**src/rtl/riscv_trace_pkg.sv**
```systemverilog
// State encoding and entry sizing for the retirement trace buffer.
// TRACE_WDATA_EN widens each entry with the writeback enable and data.
package riscv_trace_pkg;

  typedef enum logic [1:0] {
    IDLE  = 2'd0,
    ARMED = 2'd1,
    POST  = 2'd2,
    DONE  = 2'd3
  } trace_state_t;

  function automatic int entry_w(int xlen);
`ifdef TRACE_WDATA_EN
    return 2 * xlen + 33;
`else
    return xlen + 32;
`endif
  endfunction

endpackage

```
**src/rtl/riscv_trace_buffer_if.sv**
```systemverilog
// Readout stream of the trace buffer: valid/ready plus the entry fields.
interface riscv_trace_buffer_if #(
  parameter int XLEN = 32
);
  logic            rd_valid;
  logic            rd_ready;
  logic [XLEN-1:0] rd_pc;
  logic [31:0]     rd_instr;
  logic            rd_we;
  logic [XLEN-1:0] rd_wdata;
  logic            rd_last;

  modport master (output rd_valid, rd_pc, rd_instr, rd_we, rd_wdata, rd_last,
                  input  rd_ready);
  modport slave  (input  rd_valid, rd_pc, rd_instr, rd_we, rd_wdata, rd_last,
                  output rd_ready);
endinterface

```
**src/rtl/riscv_trace_buffer_trace_ram.sv**
```systemverilog
// DEPTH x W flop array: one synchronous write port, one asynchronous read port, no reset.
module trace_ram #(
  parameter int DEPTH = 16,
  parameter int W     = 64
) (
  input  logic                     clk,
  input  logic                     we,
  input  logic [$clog2(DEPTH)-1:0] waddr,
  input  logic [W-1:0]             wdata,
  input  logic [$clog2(DEPTH)-1:0] raddr,
  output logic [W-1:0]             rdata
);
  logic [DEPTH-1:0][W-1:0] mem;

  always_ff @(posedge clk)
    if (we) mem[waddr] <= wdata;

  assign rdata = mem[raddr];
endmodule

```
**src/rtl/riscv_trace_buffer.sv**
```systemverilog
// Circular retirement-trace buffer: capture until trigger + POST_TRIG, then stream oldest-first.
// Build with TRACE_WDATA_EN to also record cap_we/cap_wdata in each entry.
module riscv_trace_buffer
  import riscv_trace_pkg::*;
#(
  parameter int XLEN      = 32,
  parameter int DEPTH     = 16,
  parameter int POST_TRIG = 8
) (
  input  logic                   clk,
  input  logic                   start,
  input  logic                   arm,
  input  logic                   clear,
  input  logic                   cap_valid,
  input  logic [XLEN-1:0]        cap_pc,
  input  logic [31:0]            cap_instr,
  input  logic                   cap_we,
  input  logic [XLEN-1:0]        cap_wdata,
  input  logic                   trig_pc_en,
  input  logic [XLEN-1:0]        trig_pc,
  input  logic                   trig_force,
  riscv_trace_buffer_if.master   rd,
  output logic [1:0]             state,
  output logic [$clog2(DEPTH):0] count
);
  localparam int AW = $clog2(DEPTH);
  localparam int CW = AW + 1;
  localparam int EW = entry_w(XLEN);

  trace_state_t  st_q, st_d;
  logic [AW-1:0] wptr_q, wptr_d, rptr;
  logic [CW-1:0] cnt_q, cnt_d;
  logic [AW-1:0] post_q, post_d;
  logic          hit, cap_en, rd_fire;
  logic [EW-1:0] wentry, rentry;

  assign hit     = cap_valid & (trig_force | (trig_pc_en & (cap_pc == trig_pc)));
  assign cap_en  = cap_valid & ~clear & ((st_q == ARMED) | (st_q == POST));
  // Oldest entry sits count slots behind the write pointer; reads walk it forward.
  assign rptr    = wptr_q - cnt_q[AW-1:0];
  assign rd.rd_valid = (st_q == DONE) & (cnt_q != '0);
  assign rd_fire = rd.rd_valid & rd.rd_ready;

  always_comb begin
    st_d   = st_q;
    wptr_d = wptr_q;
    cnt_d  = cnt_q;
    post_d = post_q;
    if (clear) begin
      st_d   = IDLE;
      wptr_d = '0;
      cnt_d  = '0;
      post_d = '0;
    end else begin
      case (st_q)
        IDLE: if (arm) begin
          st_d   = ARMED;
          wptr_d = '0;
          cnt_d  = '0;
        end
        ARMED, POST: if (cap_valid) begin
          wptr_d = wptr_q + AW'(1);
          if (cnt_q != CW'(DEPTH)) cnt_d = cnt_q + CW'(1);
          if (st_q == ARMED) begin
            if (hit) begin
              st_d   = (POST_TRIG == 0) ? DONE : POST;
              post_d = AW'(POST_TRIG);
            end
          end else begin
            post_d = post_q - AW'(1);
            if (post_q == AW'(1)) st_d = DONE;
          end
        end
        DONE: if (rd_fire) begin
          cnt_d = cnt_q - CW'(1);
          if (cnt_q == CW'(1)) st_d = IDLE;
        end
        default: ;
      endcase
    end
  end

  always_ff @(posedge clk or negedge start)
    if (!start) begin
      st_q   <= IDLE;
      wptr_q <= '0;
      cnt_q  <= '0;
      post_q <= '0;
    end else begin
      st_q   <= st_d;
      wptr_q <= wptr_d;
      cnt_q  <= cnt_d;
      post_q <= post_d;
    end

  trace_ram #(.DEPTH(DEPTH), .W(EW)) u_ram (
    .clk   (clk),
    .we    (cap_en),
    .waddr (wptr_q),
    .wdata (wentry),
    .raddr (rptr),
    .rdata (rentry)
  );

  assign rd.rd_pc    = rd.rd_valid ? rentry[XLEN-1:0]       : '0;
  assign rd.rd_instr = rd.rd_valid ? rentry[XLEN+31:XLEN]   : '0;
  assign rd.rd_last  = rd.rd_valid & (cnt_q == CW'(1));

`ifdef TRACE_WDATA_EN
  assign wentry      = {cap_wdata, cap_we, cap_instr, cap_pc};
  assign rd.rd_we    = rd.rd_valid & rentry[XLEN+32];
  assign rd.rd_wdata = rd.rd_valid ? rentry[2*XLEN+32:XLEN+33] : '0;
`else
  logic unused_wd;
  assign unused_wd   = ^{cap_we, cap_wdata};
  assign wentry      = {cap_instr, cap_pc};
  assign rd.rd_we    = 1'b0;
  assign rd.rd_wdata = '0;
`endif

  assign state = st_q;
  assign count = cnt_q;
endmodule

```
**src/flat_wrapper.sv**
```systemverilog
// flat-port wrapper written by rule: the top's interface ports become plain ports
module riscv_trace_buffer_flat import riscv_trace_pkg::*;
#(
  parameter int XLEN      = 32,
  parameter int DEPTH     = 16,
  parameter int POST_TRIG = 8
)
  (clk, start, arm, clear, cap_valid, cap_pc, cap_instr, cap_we, cap_wdata, trig_pc_en, trig_pc, trig_force, state, count, rd_rd_valid, rd_rd_pc, rd_rd_instr, rd_rd_we, rd_rd_wdata, rd_rd_last, rd_rd_ready);
  riscv_trace_buffer_if #(.XLEN(XLEN)) rd_i ();
  input  logic clk;
  input  logic start;
  input  logic arm;
  input  logic clear;
  input  logic cap_valid;
  input  logic [XLEN-1:0] cap_pc;
  input  logic [31:0] cap_instr;
  input  logic cap_we;
  input  logic [XLEN-1:0] cap_wdata;
  input  logic trig_pc_en;
  input  logic [XLEN-1:0] trig_pc;
  input  logic trig_force;
  output logic [1:0] state;
  output logic [$clog2(DEPTH):0] count;
  output wire logic [$bits(rd_i.rd_valid)-1:0] rd_rd_valid;
  output wire logic [$bits(rd_i.rd_pc)-1:0] rd_rd_pc;
  output wire logic [$bits(rd_i.rd_instr)-1:0] rd_rd_instr;
  output wire logic [$bits(rd_i.rd_we)-1:0] rd_rd_we;
  output wire logic [$bits(rd_i.rd_wdata)-1:0] rd_rd_wdata;
  output wire logic [$bits(rd_i.rd_last)-1:0] rd_rd_last;
  input wire logic [$bits(rd_i.rd_ready)-1:0] rd_rd_ready;
  assign rd_rd_valid = rd_i.rd_valid;
  assign rd_rd_pc = rd_i.rd_pc;
  assign rd_rd_instr = rd_i.rd_instr;
  assign rd_rd_we = rd_i.rd_we;
  assign rd_rd_wdata = rd_i.rd_wdata;
  assign rd_rd_last = rd_i.rd_last;
  assign rd_i.rd_ready = rd_rd_ready;
  riscv_trace_buffer #(.XLEN(XLEN), .DEPTH(DEPTH), .POST_TRIG(POST_TRIG)) u_core (.clk(clk), .start(start), .arm(arm), .clear(clear), .cap_valid(cap_valid), .cap_pc(cap_pc), .cap_instr(cap_instr), .cap_we(cap_we), .cap_wdata(cap_wdata), .trig_pc_en(trig_pc_en), .trig_pc(trig_pc), .trig_force(trig_force), .rd(rd_i), .state(state), .count(count));
endmodule
```
**config.mk**
```make
export PLATFORM = asap7
export DESIGN_NAME = riscv_trace_buffer_flat
export DESIGN_NICKNAME = d
export VERILOG_FILES = /design/src/rtl/riscv_trace_pkg.sv /design/src/rtl/riscv_trace_buffer_if.sv /design/src/rtl/riscv_trace_buffer_trace_ram.sv /design/src/rtl/riscv_trace_buffer.sv /design/src/flat_wrapper.sv
export SDC_FILE = /design/constraint.sdc
export NUM_CORES = 1
export LEC_CHECK = 0
export BUFFER_PORTS_ARGS = -buffer_cell BUFx2_ASAP7_75t_R
export CORE_ASPECT_RATIO = 0.75
export CORE_MARGIN = 1
export CORE_UTILIZATION = 56
export CORNER = TC
export CTS_CLUSTER_SIZE = 14
export DETAILED_ROUTE_END_ITERATION = 6
export GPL_TIMING_DRIVEN = 0
export HOLD_SLACK_MARGIN = 3.0
export PLACE_DENSITY = 0.87
export SLEW_MARGIN = 10
export SYNTH_ARGS = -nofsm -noshare
export SYNTH_HDL_FRONTEND = slang
export SYNTH_SLANG_ARGS = --single-unit
```
**constraint.sdc**
```tcl
# times in ps, capacitances in fF
create_clock -name clk -period 500 [get_ports clk]
set_input_delay 100 -clock clk [delete_from_list [all_inputs] [get_ports clk]]
set_output_delay 100 -clock clk [all_outputs]
set_load 10 [all_outputs]
```
==> flow_summary.yaml, run 1 <==
timing:
  finClkSkew_ps: 11.4
  rsz0062_at_grt: "yes"
  drv_slew: 0
  worst_slew_pin_slew_ps: 100
  finalSetupViolCount: 64
  fin_ws_ps: -181
  max_freq_mhz: 1470
  fin_crit_sh_pct: 136
  hold_viol_final: 0
  setup_tns_ps: -11114
  fin_crit_ps: 681
  slew_headroom_pct: 68.6
cts:
  root_buffer: "BUFx8"
  clock_latency_ps: 112
  numCtsBuffers: 84
  h-tree-depth: 3
  cts_max_path_buffers: 3
  path_clk_slew_ps: 14
  cts_tree: "done"
  cts.sinks: 1039
placed_design:
  pre_cts_ws_ps: -230
  place_area_sq_um: 739
  port_buffers: 150
  place_congestion: 0.625
  dp_hpwl_microns: 14200
layout:
  diodes: 0
  layout.nets: 6103
  areaGrowthSynthToFinish_pct: 8.18
  drive_gt1_share_pct: 29.1
  design_area_sq_um: 776
pwr:
  power.density_nw_per_um2: 14800
  irDropWorstVdd_mv: 7.18
  power.leakage_uw: 0.771
setup_path:
  path_class: "register to output port"
  r2r-start: "u_core.state[0]$_DFFE_PN0P_"
  cp-start-kind: "register"
  cp.required_ps: 400
  end_kind: "output port"
  critPathArrivalTime_ps: 581
  crit_start: "u_core.count[0]$_DFFE_PN0P_"
  cp_max_fo: 10
yosys:
  syn_area_sq_um: 717
  ys_seq_elements: 1039
  syn_avg_cell_area_sq_um: 0.127
  ys_warn_count: 1
  async_flop_share_pct: 1.44
  synth_common_cells: "AO21x1 (1236), DFFHQNx1 (1024), NOR2x1 (974)"
  synth_top_cell_area_share_pct: 41.7
  synth-seq-area-share_pct: 42.4
  synthCells: 5660
  yosysTopAreaCell: "DFFHQNx1"
  ys_top_cells_by_area: "DFFHQNx1 (42%), AO21x1 (15%), NOR2x1 (12%)"
  yosysMostFrequentCell: "AO21x1"
  synth_ff_type: "DFFHQNx1"
  synth_cell_type_count: 40
route:
  route.detailed.drc: 0
  ant_nets: 0
  via_per_inst: 8.62
  drt_iter0_drc: 1257
  drt-wirelength-per-cell_microns: 3.09
  routed_wl_microns: 19300
  num_vias: 53967
  first_pass_iters: 4
die:
  io_pins: 243
  die_area_sq_um: 1430
  die_h_microns: 33.0
  start_util_pct: 56.5
  core_area_sq_um: 1270
  die_w_microns: 43.3
  row_count: 114
min_path:
  min_path_type: "input port to asynchronous set/reset pin"
outcome:
  violations: "negative setup slack"
  status: "finished with violations"
grt:
  grt_max_degree: 16
  grt_pass1_vias: 46362
  track_usage_pct: 15.8
  grt_pass1_wl_microns: 27700
  grt-ovfl-total: 0
flow_run:
  drv_cap: 0
## placed cells by master (no fill, tap or decap), types with 2 or more instances in the layout
cell         netlist  layout
AND2x2           272     272
AND3x1            14      14
AND4x1            10      10
AND5x1             2       2
AO21x1          1236    1236
AO221x1            2       2
AO22x1             8       8
AO32x1             5       5
AOI21x1           66      66
BUFx12f            0      12
BUFx16f            0      78
BUFx2            387     436
BUFx3            125     170
BUFx4              1       2
BUFx4f            18      44
BUFx5              4       4
BUFx6f            41      85
BUFx8              0       9
CKINVDCx11         0       2
DFFASRHQNx1       15      15
DFFHQNx1        1024    1024
FAx1               2       2
INVx1            292     291
INVx8              0       2
NAND2x1          323     322
NOR2x1           974     974
OA211x2          387     387
OA21x2           194     194
OAI21x1          130     130
OAI22x1            5       5
OR2x2              5       5
OR3x1             70      70
OR4x1             10      10
TIEHIx1            1      15
TIELOx1            1      33
XNOR2x2           10      10
XOR2x2            18      18
## report_power, final
group / switching (uW) / internal (uW)
registers: 151 / 2850
logic: 3400 / 3010
clock network: 918 / 1140
total: 4470 / 7000
## area by class of cell
class / instances / area, sq um
Multi-Input combinational cell: 3750 / 352
Buffer: 575 / 50.9
Fill cell: 6101 / 494
Clock buffer: 92 / 27.0
Sequential cell: 1039 / 304
Timing Repair Buffer: 173 / 16.8
Inverter: 293 / 12.9
Tap cell: 286 / 8.34
Clock inverter: 5 / 1.37
Tie cell: 48 / 2.10
## final timing paths
path	end	slack (ps)	depth (start not counted)
worst min register to register	u_core.u_ram.mem[827]$_DFFE_PP_	66	2
min in group clk	u_core.u_ram.mem[913]$_DFFE_PP_	19	2
max in group asynchronous	u_core.wptr_q[3]$_DFFE_PN0P_	461	2
worst min-delay path	u_core.post_q[3]$_DFFE_PN0P_	10	2
worst max register to register	u_core.u_ram.mem[825]$_DFFE_PP_	85	9
worst max-delay path	rd_rd_pc[8]	-181	12
## critical path, stage by stage (launching register included)
cell and delay, ps:
DFFASRHQNx1 58, BUFx6f 22, BUFx3 17, BUFx6f 20, XOR2x1 30, BUFx2 54
BUFx2 66, BUFx2 58, AOI21x1 16, AO21x1 28, OA211x2 35, OA21x2 29
BUFx6f 24
## what timing repair did
| action | 4_1_cts | 5_1_grt |
|---|---|---|
| pin swaps | 6 | 3 |
| setup buffers | 12 | 7 |
| cloned | 3 | 0 |
| gates resized for setup | 199 | 28 |
| hold endpoints to repair | 15 | 0 |
| hold buffers | 1 | 0 |
| endpoints found under the setup margin | 65 | 65 |
## logic make-up (layout without fill, tap and decap cells)
logic type / after synthesis / in the layout / share of synthesized area, %
AND/OR/NAND/NOR: 1682 / 1682 / 20.6
AO/OA/AOI/OAI: 2036 / 2036 / 27.8
buffers and inverters: 869 / 1138 / 8.46
other: 2 / 48 / 0.0122
XOR/XNOR: 30 / 30 / 0.675
flip-flops: 1039 / 1039 / 42.4
adder cells (fa/ha/maj): 2 / 2 / 0.0569
## metal layers
layer  part of all wire [%]  wire length [microns]  global-route usage [%]
M5                      3.4                    657                    3.16
M6                     0.18                     35                  0.0995
M2                       33                   6450                    39.1
M3                       43                   8360                    29.0
M4                       20                   3840                    6.61
M7                        0                      0                       0
## sequential cells by signal, indices dropped and copies added (netlist names)
| signal | flops |
|---|---|
| u_core.wptr_q | 4 |
| u_core.u_ram.mem | 1024 |
| u_core.state | 2 |
| u_core.count | 5 |
| u_core.post_q | 4 |
## metrics by stage
stage / hold WS, ps / instances / power, uW / utilization (%)
4_1_cts: 5.09 / 6255 / 11300 / 60.9
2_1_floorplan: 63.6 / 5706 / 7990 / -
3_5_place_dp: 65.2 / 6142 / 9080 / 58.2
6_report: 9.79 / 6261 / 11500 / 61.1
5_1_grt: 5.21 / 6261 / 11700 / 61.1
3_3_place_gp: 65.1 / 6142 / 9020 / 58.2
Note: power is estimated with default switching activity, not from simulation.
==> run 2, diff against run 1 <==
--- a/config.mk
+++ b/config.mk
@@ -5,6 +5,7 @@
 export SDC_FILE = /design/constraint.sdc
 export NUM_CORES = 1
 export LEC_CHECK = 0
+export ABC_AREA = 1
 export BUFFER_PORTS_ARGS = -buffer_cell BUFx2_ASAP7_75t_R
 export CORE_ASPECT_RATIO = 0.75
 export CORE_MARGIN = 1
==> flow_summary.yaml, run 2 <==
outcome:
  status: "finished with violations"
  violations: "negative setup slack"
yosys:
  yosysMostFrequentCell: "AO21x1"
  ys_seq_elements: 1039
  synth_top_cell_area_share_pct: 42.0
  ys_warn_count: 1
  syn_avg_cell_area_sq_um: 0.131
  synth_common_cells: "AO21x1 (2172), NOR2x1 (1056), DFFHQNx1 (1024)"
  synth_cell_type_count: 38
  synth-seq-area-share_pct: 42.8
  ys_top_cells_by_area: "DFFHQNx1 (42%), AO21x1 (27%), NOR2x1 (13%)"
  yosysTopAreaCell: "DFFHQNx1"
  synthCells: 5417
  synth_ff_type: "DFFHQNx1"
  syn_area_sq_um: 711
  async_flop_share_pct: 1.44
grt:
  grt_pass1_wl_microns: 28800
  grt_max_degree: 16
  grtUsagem3_pct: 32.6
  use_m2_pct: 37.4
  gr-usage-m4_pct: 8.76
  grt-ovfl-total: 0
  top_usage_layer: "M2"
  grt_pass1_vias: 45848
  track_usage_pct: 17.0
flow_run:
  drv_cap: 0
cts:
  cts.sinks: 1039
  numCtsBuffers: 84
  root_buffer: "BUFx8"
  cts_tree: "done"
  clock_latency_ps: 112
  h-tree-depth: 3
  cts_max_path_buffers: 3
  path_clk_slew_ps: 15
timing:
  slew_headroom_pct: 70.3
  fin_crit_sh_pct: 126
  setup_tns_ps: -7907
  fin_crit_ps: 630
  fin_ws_ps: -130
  rsz0062_at_grt: "yes"
  finalSetupViolCount: 64
  max_freq_mhz: 1590
  finClkSkew_ps: 13.6
  drv_slew: 0
  hold_viol_final: 0
  worst_slew_pin_slew_ps: 95.1
pwr:
  power.density_nw_per_um2: 16900
  power.leakage_uw: 0.773
  irDropWorstVdd_mv: 8.75
setup_path:
  crit_start: "u_core.count[0]$_DFFE_PN0P_"
  cp_max_fo: 8
  r2r_end: "u_core.u_ram.mem[1007]$_DFFE_PP_"
  crit_family: "buffers and inverters"
  r2r_slack_ps: 116
  worst-path-stages: 14
  cp-start-kind: "register"
  critPathArrivalTime_ps: 530
  path_buf_inv: 6
  crit_slowest_cell: "DFFASRHQNx1"
  cp.required_ps: 400
  path_class: "register to output port"
  r2r_cells: 9
  end_kind: "output port"
  r2r-start: "u_core.state[1]$_DFFE_PN0P_"
  max_stage_delay_ps: 60
  path_cells: "BUFx6f -> INVx5 -> NAND2x2 -> FAx1 -> INVx1 -> FAx1 -> XOR2x2 -> XOR2x2 -> BUFx12f -> BUFx12f -> OAI21x1 -> AO21x1 -> AOI21x1 -> BUFx6f"
route:
  drt-wirelength-per-cell_microns: 3.46
  ant_nets: 0
  via_per_inst: 8.83
  route.detailed.drc: 0
  num_vias: 53074
  first_pass_iters: 4
  drt_iter0_drc: 1364
  routed_wl_microns: 20800
layout:
  drive_gt1_share_pct: 19.1
  layout.nets: 5860
  mostFrequentLayoutCells: "AO21x1 (2172), NOR2x1 (1055), DFFHQNx1 (1024)"
  top_register: "u_core.u_ram.mem"
  areaGrowthSynthToFinish_pct: 9.19
  final_common_cell: "AO21x1"
  largest_reg_flops: 1024
  diodes: 0
  final_util_pct: 61.9
  design_area_sq_um: 776
die:
  core_area_sq_um: 1250
  start_util_pct: 56.7
  die_w_microns: 43.1
  io_pins: 243
  die_area_sq_um: 1420
  row_count: 113
  die_h_microns: 32.9
min_path:
  min_path_type: "input port to asynchronous set/reset pin"
placed_design:
  place_area_sq_um: 732
  dp_hpwl_microns: 14700
  pre_cts_ws_ps: -160
  port_buffers: 144
  place_congestion: 0.651
-- run 2: cell types whose count changed after synthesis, moves of 52 or more --
| cell | before | now |
|---|---|---|
| AO21x1 | 1236 | 2172 |
| OA211x2 | 387 | 0 |
| INVx1 | 292 | 29 |
| NAND2x1 | 323 | 76 |
| AND2x2 | 272 | 61 |
| OA21x2 | 194 | 80 |
| NOR2x1 | 974 | 1056 |
| AOI21x1 | 66 | 147 |
| OAI21x1 | 130 | 55 |
| BUFx12f | 0 | 74 |
| OR3x1 | 70 | 3 |
| BUFx2 | 387 | 335 |
-- run 2: what timing repair did --
| item | CTS | global route |
|---|---|---|
| resized for setup | 421 | 36 |
| hold endpoints to repair | 15 | 0 |
| pin swaps | 34 | 23 |
| gates cloned | 9 | 5 |
| setup endpoints to repair | 65 | 65 |
| hold buffers | 1 | 0 |
| setup buffers | 12 | 2 |
-- run 2: final cells by class --
type / instances / area [sq um]
well taps: 283 / 8.25
fillers: 5928 / 478
repair buffers: 172 / 18.9
clock inverters: 5 / 1.37
clock buffers: 90 / 26.8
tie cells: 48 / 2.10
flip-flops and latches: 1039 / 304
plain buffers: 571 / 68.6
multi-input cells: 3772 / 344
inverters: 33 / 1.72
-- run 2: how the worst max path moves through the flow --
| stage | to | slack, ps |
|---|---|---|
| floorplan | rd_rd_pc[30] | -30 |
| global placement | rd_rd_pc[13] | -156 |
| detailed placement | rd_rd_instr[31] | -160 |
| CTS | rd_rd_pc[20] | -132 |
| global route | rd_rd_pc[20] | -142 |
| finish | rd_rd_pc[20] | -130 |
-- run 2: worst register-to-register path: cells and delay by family, from the launching register on --
family	cells	stage delay, ps
buffers and inverters	2	87
DFF	1	74
AOI/OAI and AO/OA	1	33
and+or+nand+nor	6	169
-- run 2: cells by family (layout without fill, tap and decap cells) --
| kind of cell | Yosys count | count (layout) | synth area share [%] |
|---|---|---|---|
| XOR/XNOR | 51 | 51 | 1.15 |
| adder cells (fa/ha/maj) | 2 | 2 | 0.0574 |
| other | 2 | 48 | 0.0123 |
| buffers and inverters | 605 | 871 | 8.84 |
| flip-flops | 1039 | 1039 | 42.8 |
| AND/OR/NAND/NOR | 1231 | 1232 | 15.4 |
| AO/OA/AOI/OAI | 2487 | 2487 | 31.7 |
-- run 2: routing by layer --
layer,part of all wire (%),routed length [microns],up-vias
M7,0.10,21,-
M1,-,-,18735
M5,4.2,878,31
M2,30,6310,28185
M3,45,9410,5451
M6,0.12,25,6
M4,20,4150,666
-- run 2: report_power, final --
part	internal, uW	switching, uW	leakage (uW)	total (uW)
clock	1140	925	0.0435	2070
combinational	3610	3910	0.507	7530
sequential	3210	284	0.222	3490
-- run 2: per-stage QoR --
stage	hold WS, ps	total power [uW]	instances
finish	8.14	13100	6013
global route	6.97	13300	6013
CTS	4.80	12800	6007
detailed placement	63.2	10300	5890
global placement	61.9	10200	5890
floorplan	60.0	9080	5463
==> run 3, diff against run 2 <==
--- a/config.mk
+++ b/config.mk
@@ -9,13 +9,13 @@
 export BUFFER_PORTS_ARGS = -buffer_cell BUFx2_ASAP7_75t_R
 export CORE_ASPECT_RATIO = 0.75
 export CORE_MARGIN = 1
-export CORE_UTILIZATION = 56
+export CORE_UTILIZATION = 38
 export CORNER = TC
 export CTS_CLUSTER_SIZE = 14
 export DETAILED_ROUTE_END_ITERATION = 6
 export GPL_TIMING_DRIVEN = 0
 export HOLD_SLACK_MARGIN = 3.0
-export PLACE_DENSITY = 0.87
+export PLACE_DENSITY = 0.66
 export SLEW_MARGIN = 10
 export SYNTH_ARGS = -nofsm -noshare
 export SYNTH_HDL_FRONTEND = slang
==> flow_summary.yaml, run 3 (same netlist as run 2, synthesis figures left out) <==
outcome:
  status: "finished with violations"
  violations: "negative setup slack"
grt:
  grt_pass1_vias: 44577
  grt_max_degree: 16
  grt_pass1_wl_microns: 30700
  grt-ovfl-total: 0
  track_usage_pct: 12.7
layout:
  final_common_cell: "AO21x1"
  num-fill-cells: 8632
  diodes: 0
  layout.nets: 5865
  drive_gt1_share_pct: 19.1
  top_register: "u_core.u_ram.mem"
  seq_area_sq_um: 304
  largest_reg_flops: 1024
  mostFrequentLayoutCells: "AO21x1 (2172), NOR2x1 (1056), DFFHQNx1 (1024)"
  multi_input_area_sq_um: 344
  areaGrowthSynthToFinish_pct: 11.2
setup_path:
  cp_max_fo: 10
  crit_family: "buffers and inverters"
  path_class: "register to output port"
  cp-start-kind: "register"
  path_buf_inv: 8
  max_stage_delay_ps: 55
  path_cells: "BUFx3 -> BUFx6f -> NAND2x2 -> FAx1 -> BUFx5 -> INVx8 -> BUFx6f -> BUFx12f -> BUFx12f -> AO21x1 -> AO21x1 -> AO21x1 -> AOI21x1 -> OA21x2 -> BUFx6f"
  cp.required_ps: 400
  end_kind: "output port"
  crit_slowest_cell: "DFFASRHQNx1"
  critPathArrivalTime_ps: 535
  crit_start: "u_core.wptr_q[0]$_DFFE_PN0P_"
  r2r-start: "u_core.state[1]$_DFFE_PN0P_"
timing:
  finalSetupViolCount: 64
  max_freq_mhz: 1580
  finClkSkew_ps: 10.4
  fin_crit_ps: 635
  fin_ws_ps: -135
  drv_slew: 0
  fin_crit_sh_pct: 127
  slew_headroom_pct: 68.3
  worst_hold_slack_ps: 21.9
  setup_tns_ps: -7736
  rsz0062_at_grt: "yes"
  worst_slew_pin_slew_ps: 101
  hold_viol_final: 0
cts:
  clock_latency_ps: 100
  cts.sinks: 1039
  h-tree-depth: 3
  cts_tree: "done"
  path_clk_slew_ps: 14
  numCtsBuffers: 84
  root_buffer: "BUFx16f"
  cts_max_path_buffers: 3
pwr:
  pwr-share-seq_pct: 25.2
  power.leakage_uw: 0.796
  p_comb_share_pct: 55.6
  irDropWorstVdd_mv: 9.65
  power.density_nw_per_um2: 17500
  power_switching_uw: 5230
  p_clk_share_pct: 19.2
  intPower_uw: 8570
  switching_share_pct: 37.9
route:
  drt-wirelength-per-cell_microns: 3.71
  drt_iter0_drc: 1225
  route.detailed.drc: 0
  first_pass_iters: 4
  ant_nets: 0
  via_per_inst: 8.71
  routed_wl_microns: 22600
  num_vias: 52955
die:
  io_pins: 243
  core_area_sq_um: 1860
  die_area_sq_um: 2050
  die_h_microns: 39.5
  die_w_microns: 51.9
  row_count: 138
  start_util_pct: 38.2
placed_design:
  dp_hpwl_microns: 16100
  place_congestion: 0.615
  port_buffers: 144
min_path:
  min_path_type: "input port to asynchronous set/reset pin"
flow_run:
  drv_cap: 0
## run 3: what timing repair did
action                                  in CTS  in global routing
endpoints found under the hold margin       15                  0
gates resized for setup                    372                111
setup buffers                                6                 13
cloned                                       5                  8
hold buffers                                 1                  0
pin swaps                                   18                 36
endpoints found under the setup margin      65                 65
## run 3: final timing paths
path                       slack [ps]  depth (start not counted)                               to
setup / recovery                 -135                         15                     rd_rd_pc[19]
hold / removal                     22                          2      u_core.state[0]$_DFFE_PN0P_
setup reg to reg                  117                          9  u_core.u_ram.mem[878]$_DFFE_PP_
hold reg to reg                    62                          1     u_core.post_q[2]$_DFFE_PN0P_
max in group asynchronous         452                          2     u_core.wptr_q[2]$_DFFE_PN0P_
min in group clk                   31                          2  u_core.u_ram.mem[932]$_DFFE_PP_
## run 3: per-stage QoR
step	cell area (sq um)	worst slack [ps]	instances	util, %	power (uW)
after floorplan	713	-30.4	5463	-	9080
after global placement	734	-174	5953	39.5	10400
after detailed placement	734	-176	5953	39.5	10400
after CTS	783	-137	6060	42.1	13400
after global routing	790	-147	6081	42.5	14100
final	790	-135	6081	42.5	13800
## run 3: worst register-to-register path, stage by stage (launching register included)
cell and delay [ps]:
DFFASRHQNx1 74, AND2x2 35, NOR2x1 21, NAND2x2 20, NOR2x2 23, AND3x2 43, AND2x4 26, BUFx3 38
BUFx3 48, AO21x1 38
## run 3: area by class of cell
class                           instances  area share, %
Timing Repair Buffer                  177           2.47
Multi-Input combinational cell       3771           43.5
Tie cell                               48          0.266
Clock buffer                           90           4.71
Buffer                                572           8.89
Clock inverter                          5          0.173
Tap cell                              346           1.28
Inverter                               33          0.221
Sequential cell                      1039           38.5
## run 3: metal layers
metal	GRT usage (%)	up-vias	wire length, microns
M7	0	-	0
M6	0	0	9
M5	2.43	12	672
M4	5.29	514	3300
M3	23.7	4434	9960
M2	30.9	29251	8630
M1	-	18744	-
## run 3: power by group through the flow
stage	logic [uW]	clock network (uW)	registers [uW]
global placement	6860	0	3550
detailed placement	6890	0	3550
CTS	7280	2640	3480
finish	7670	2650	3480
floorplan	5570	0	3520
global route	7860	2710	3500
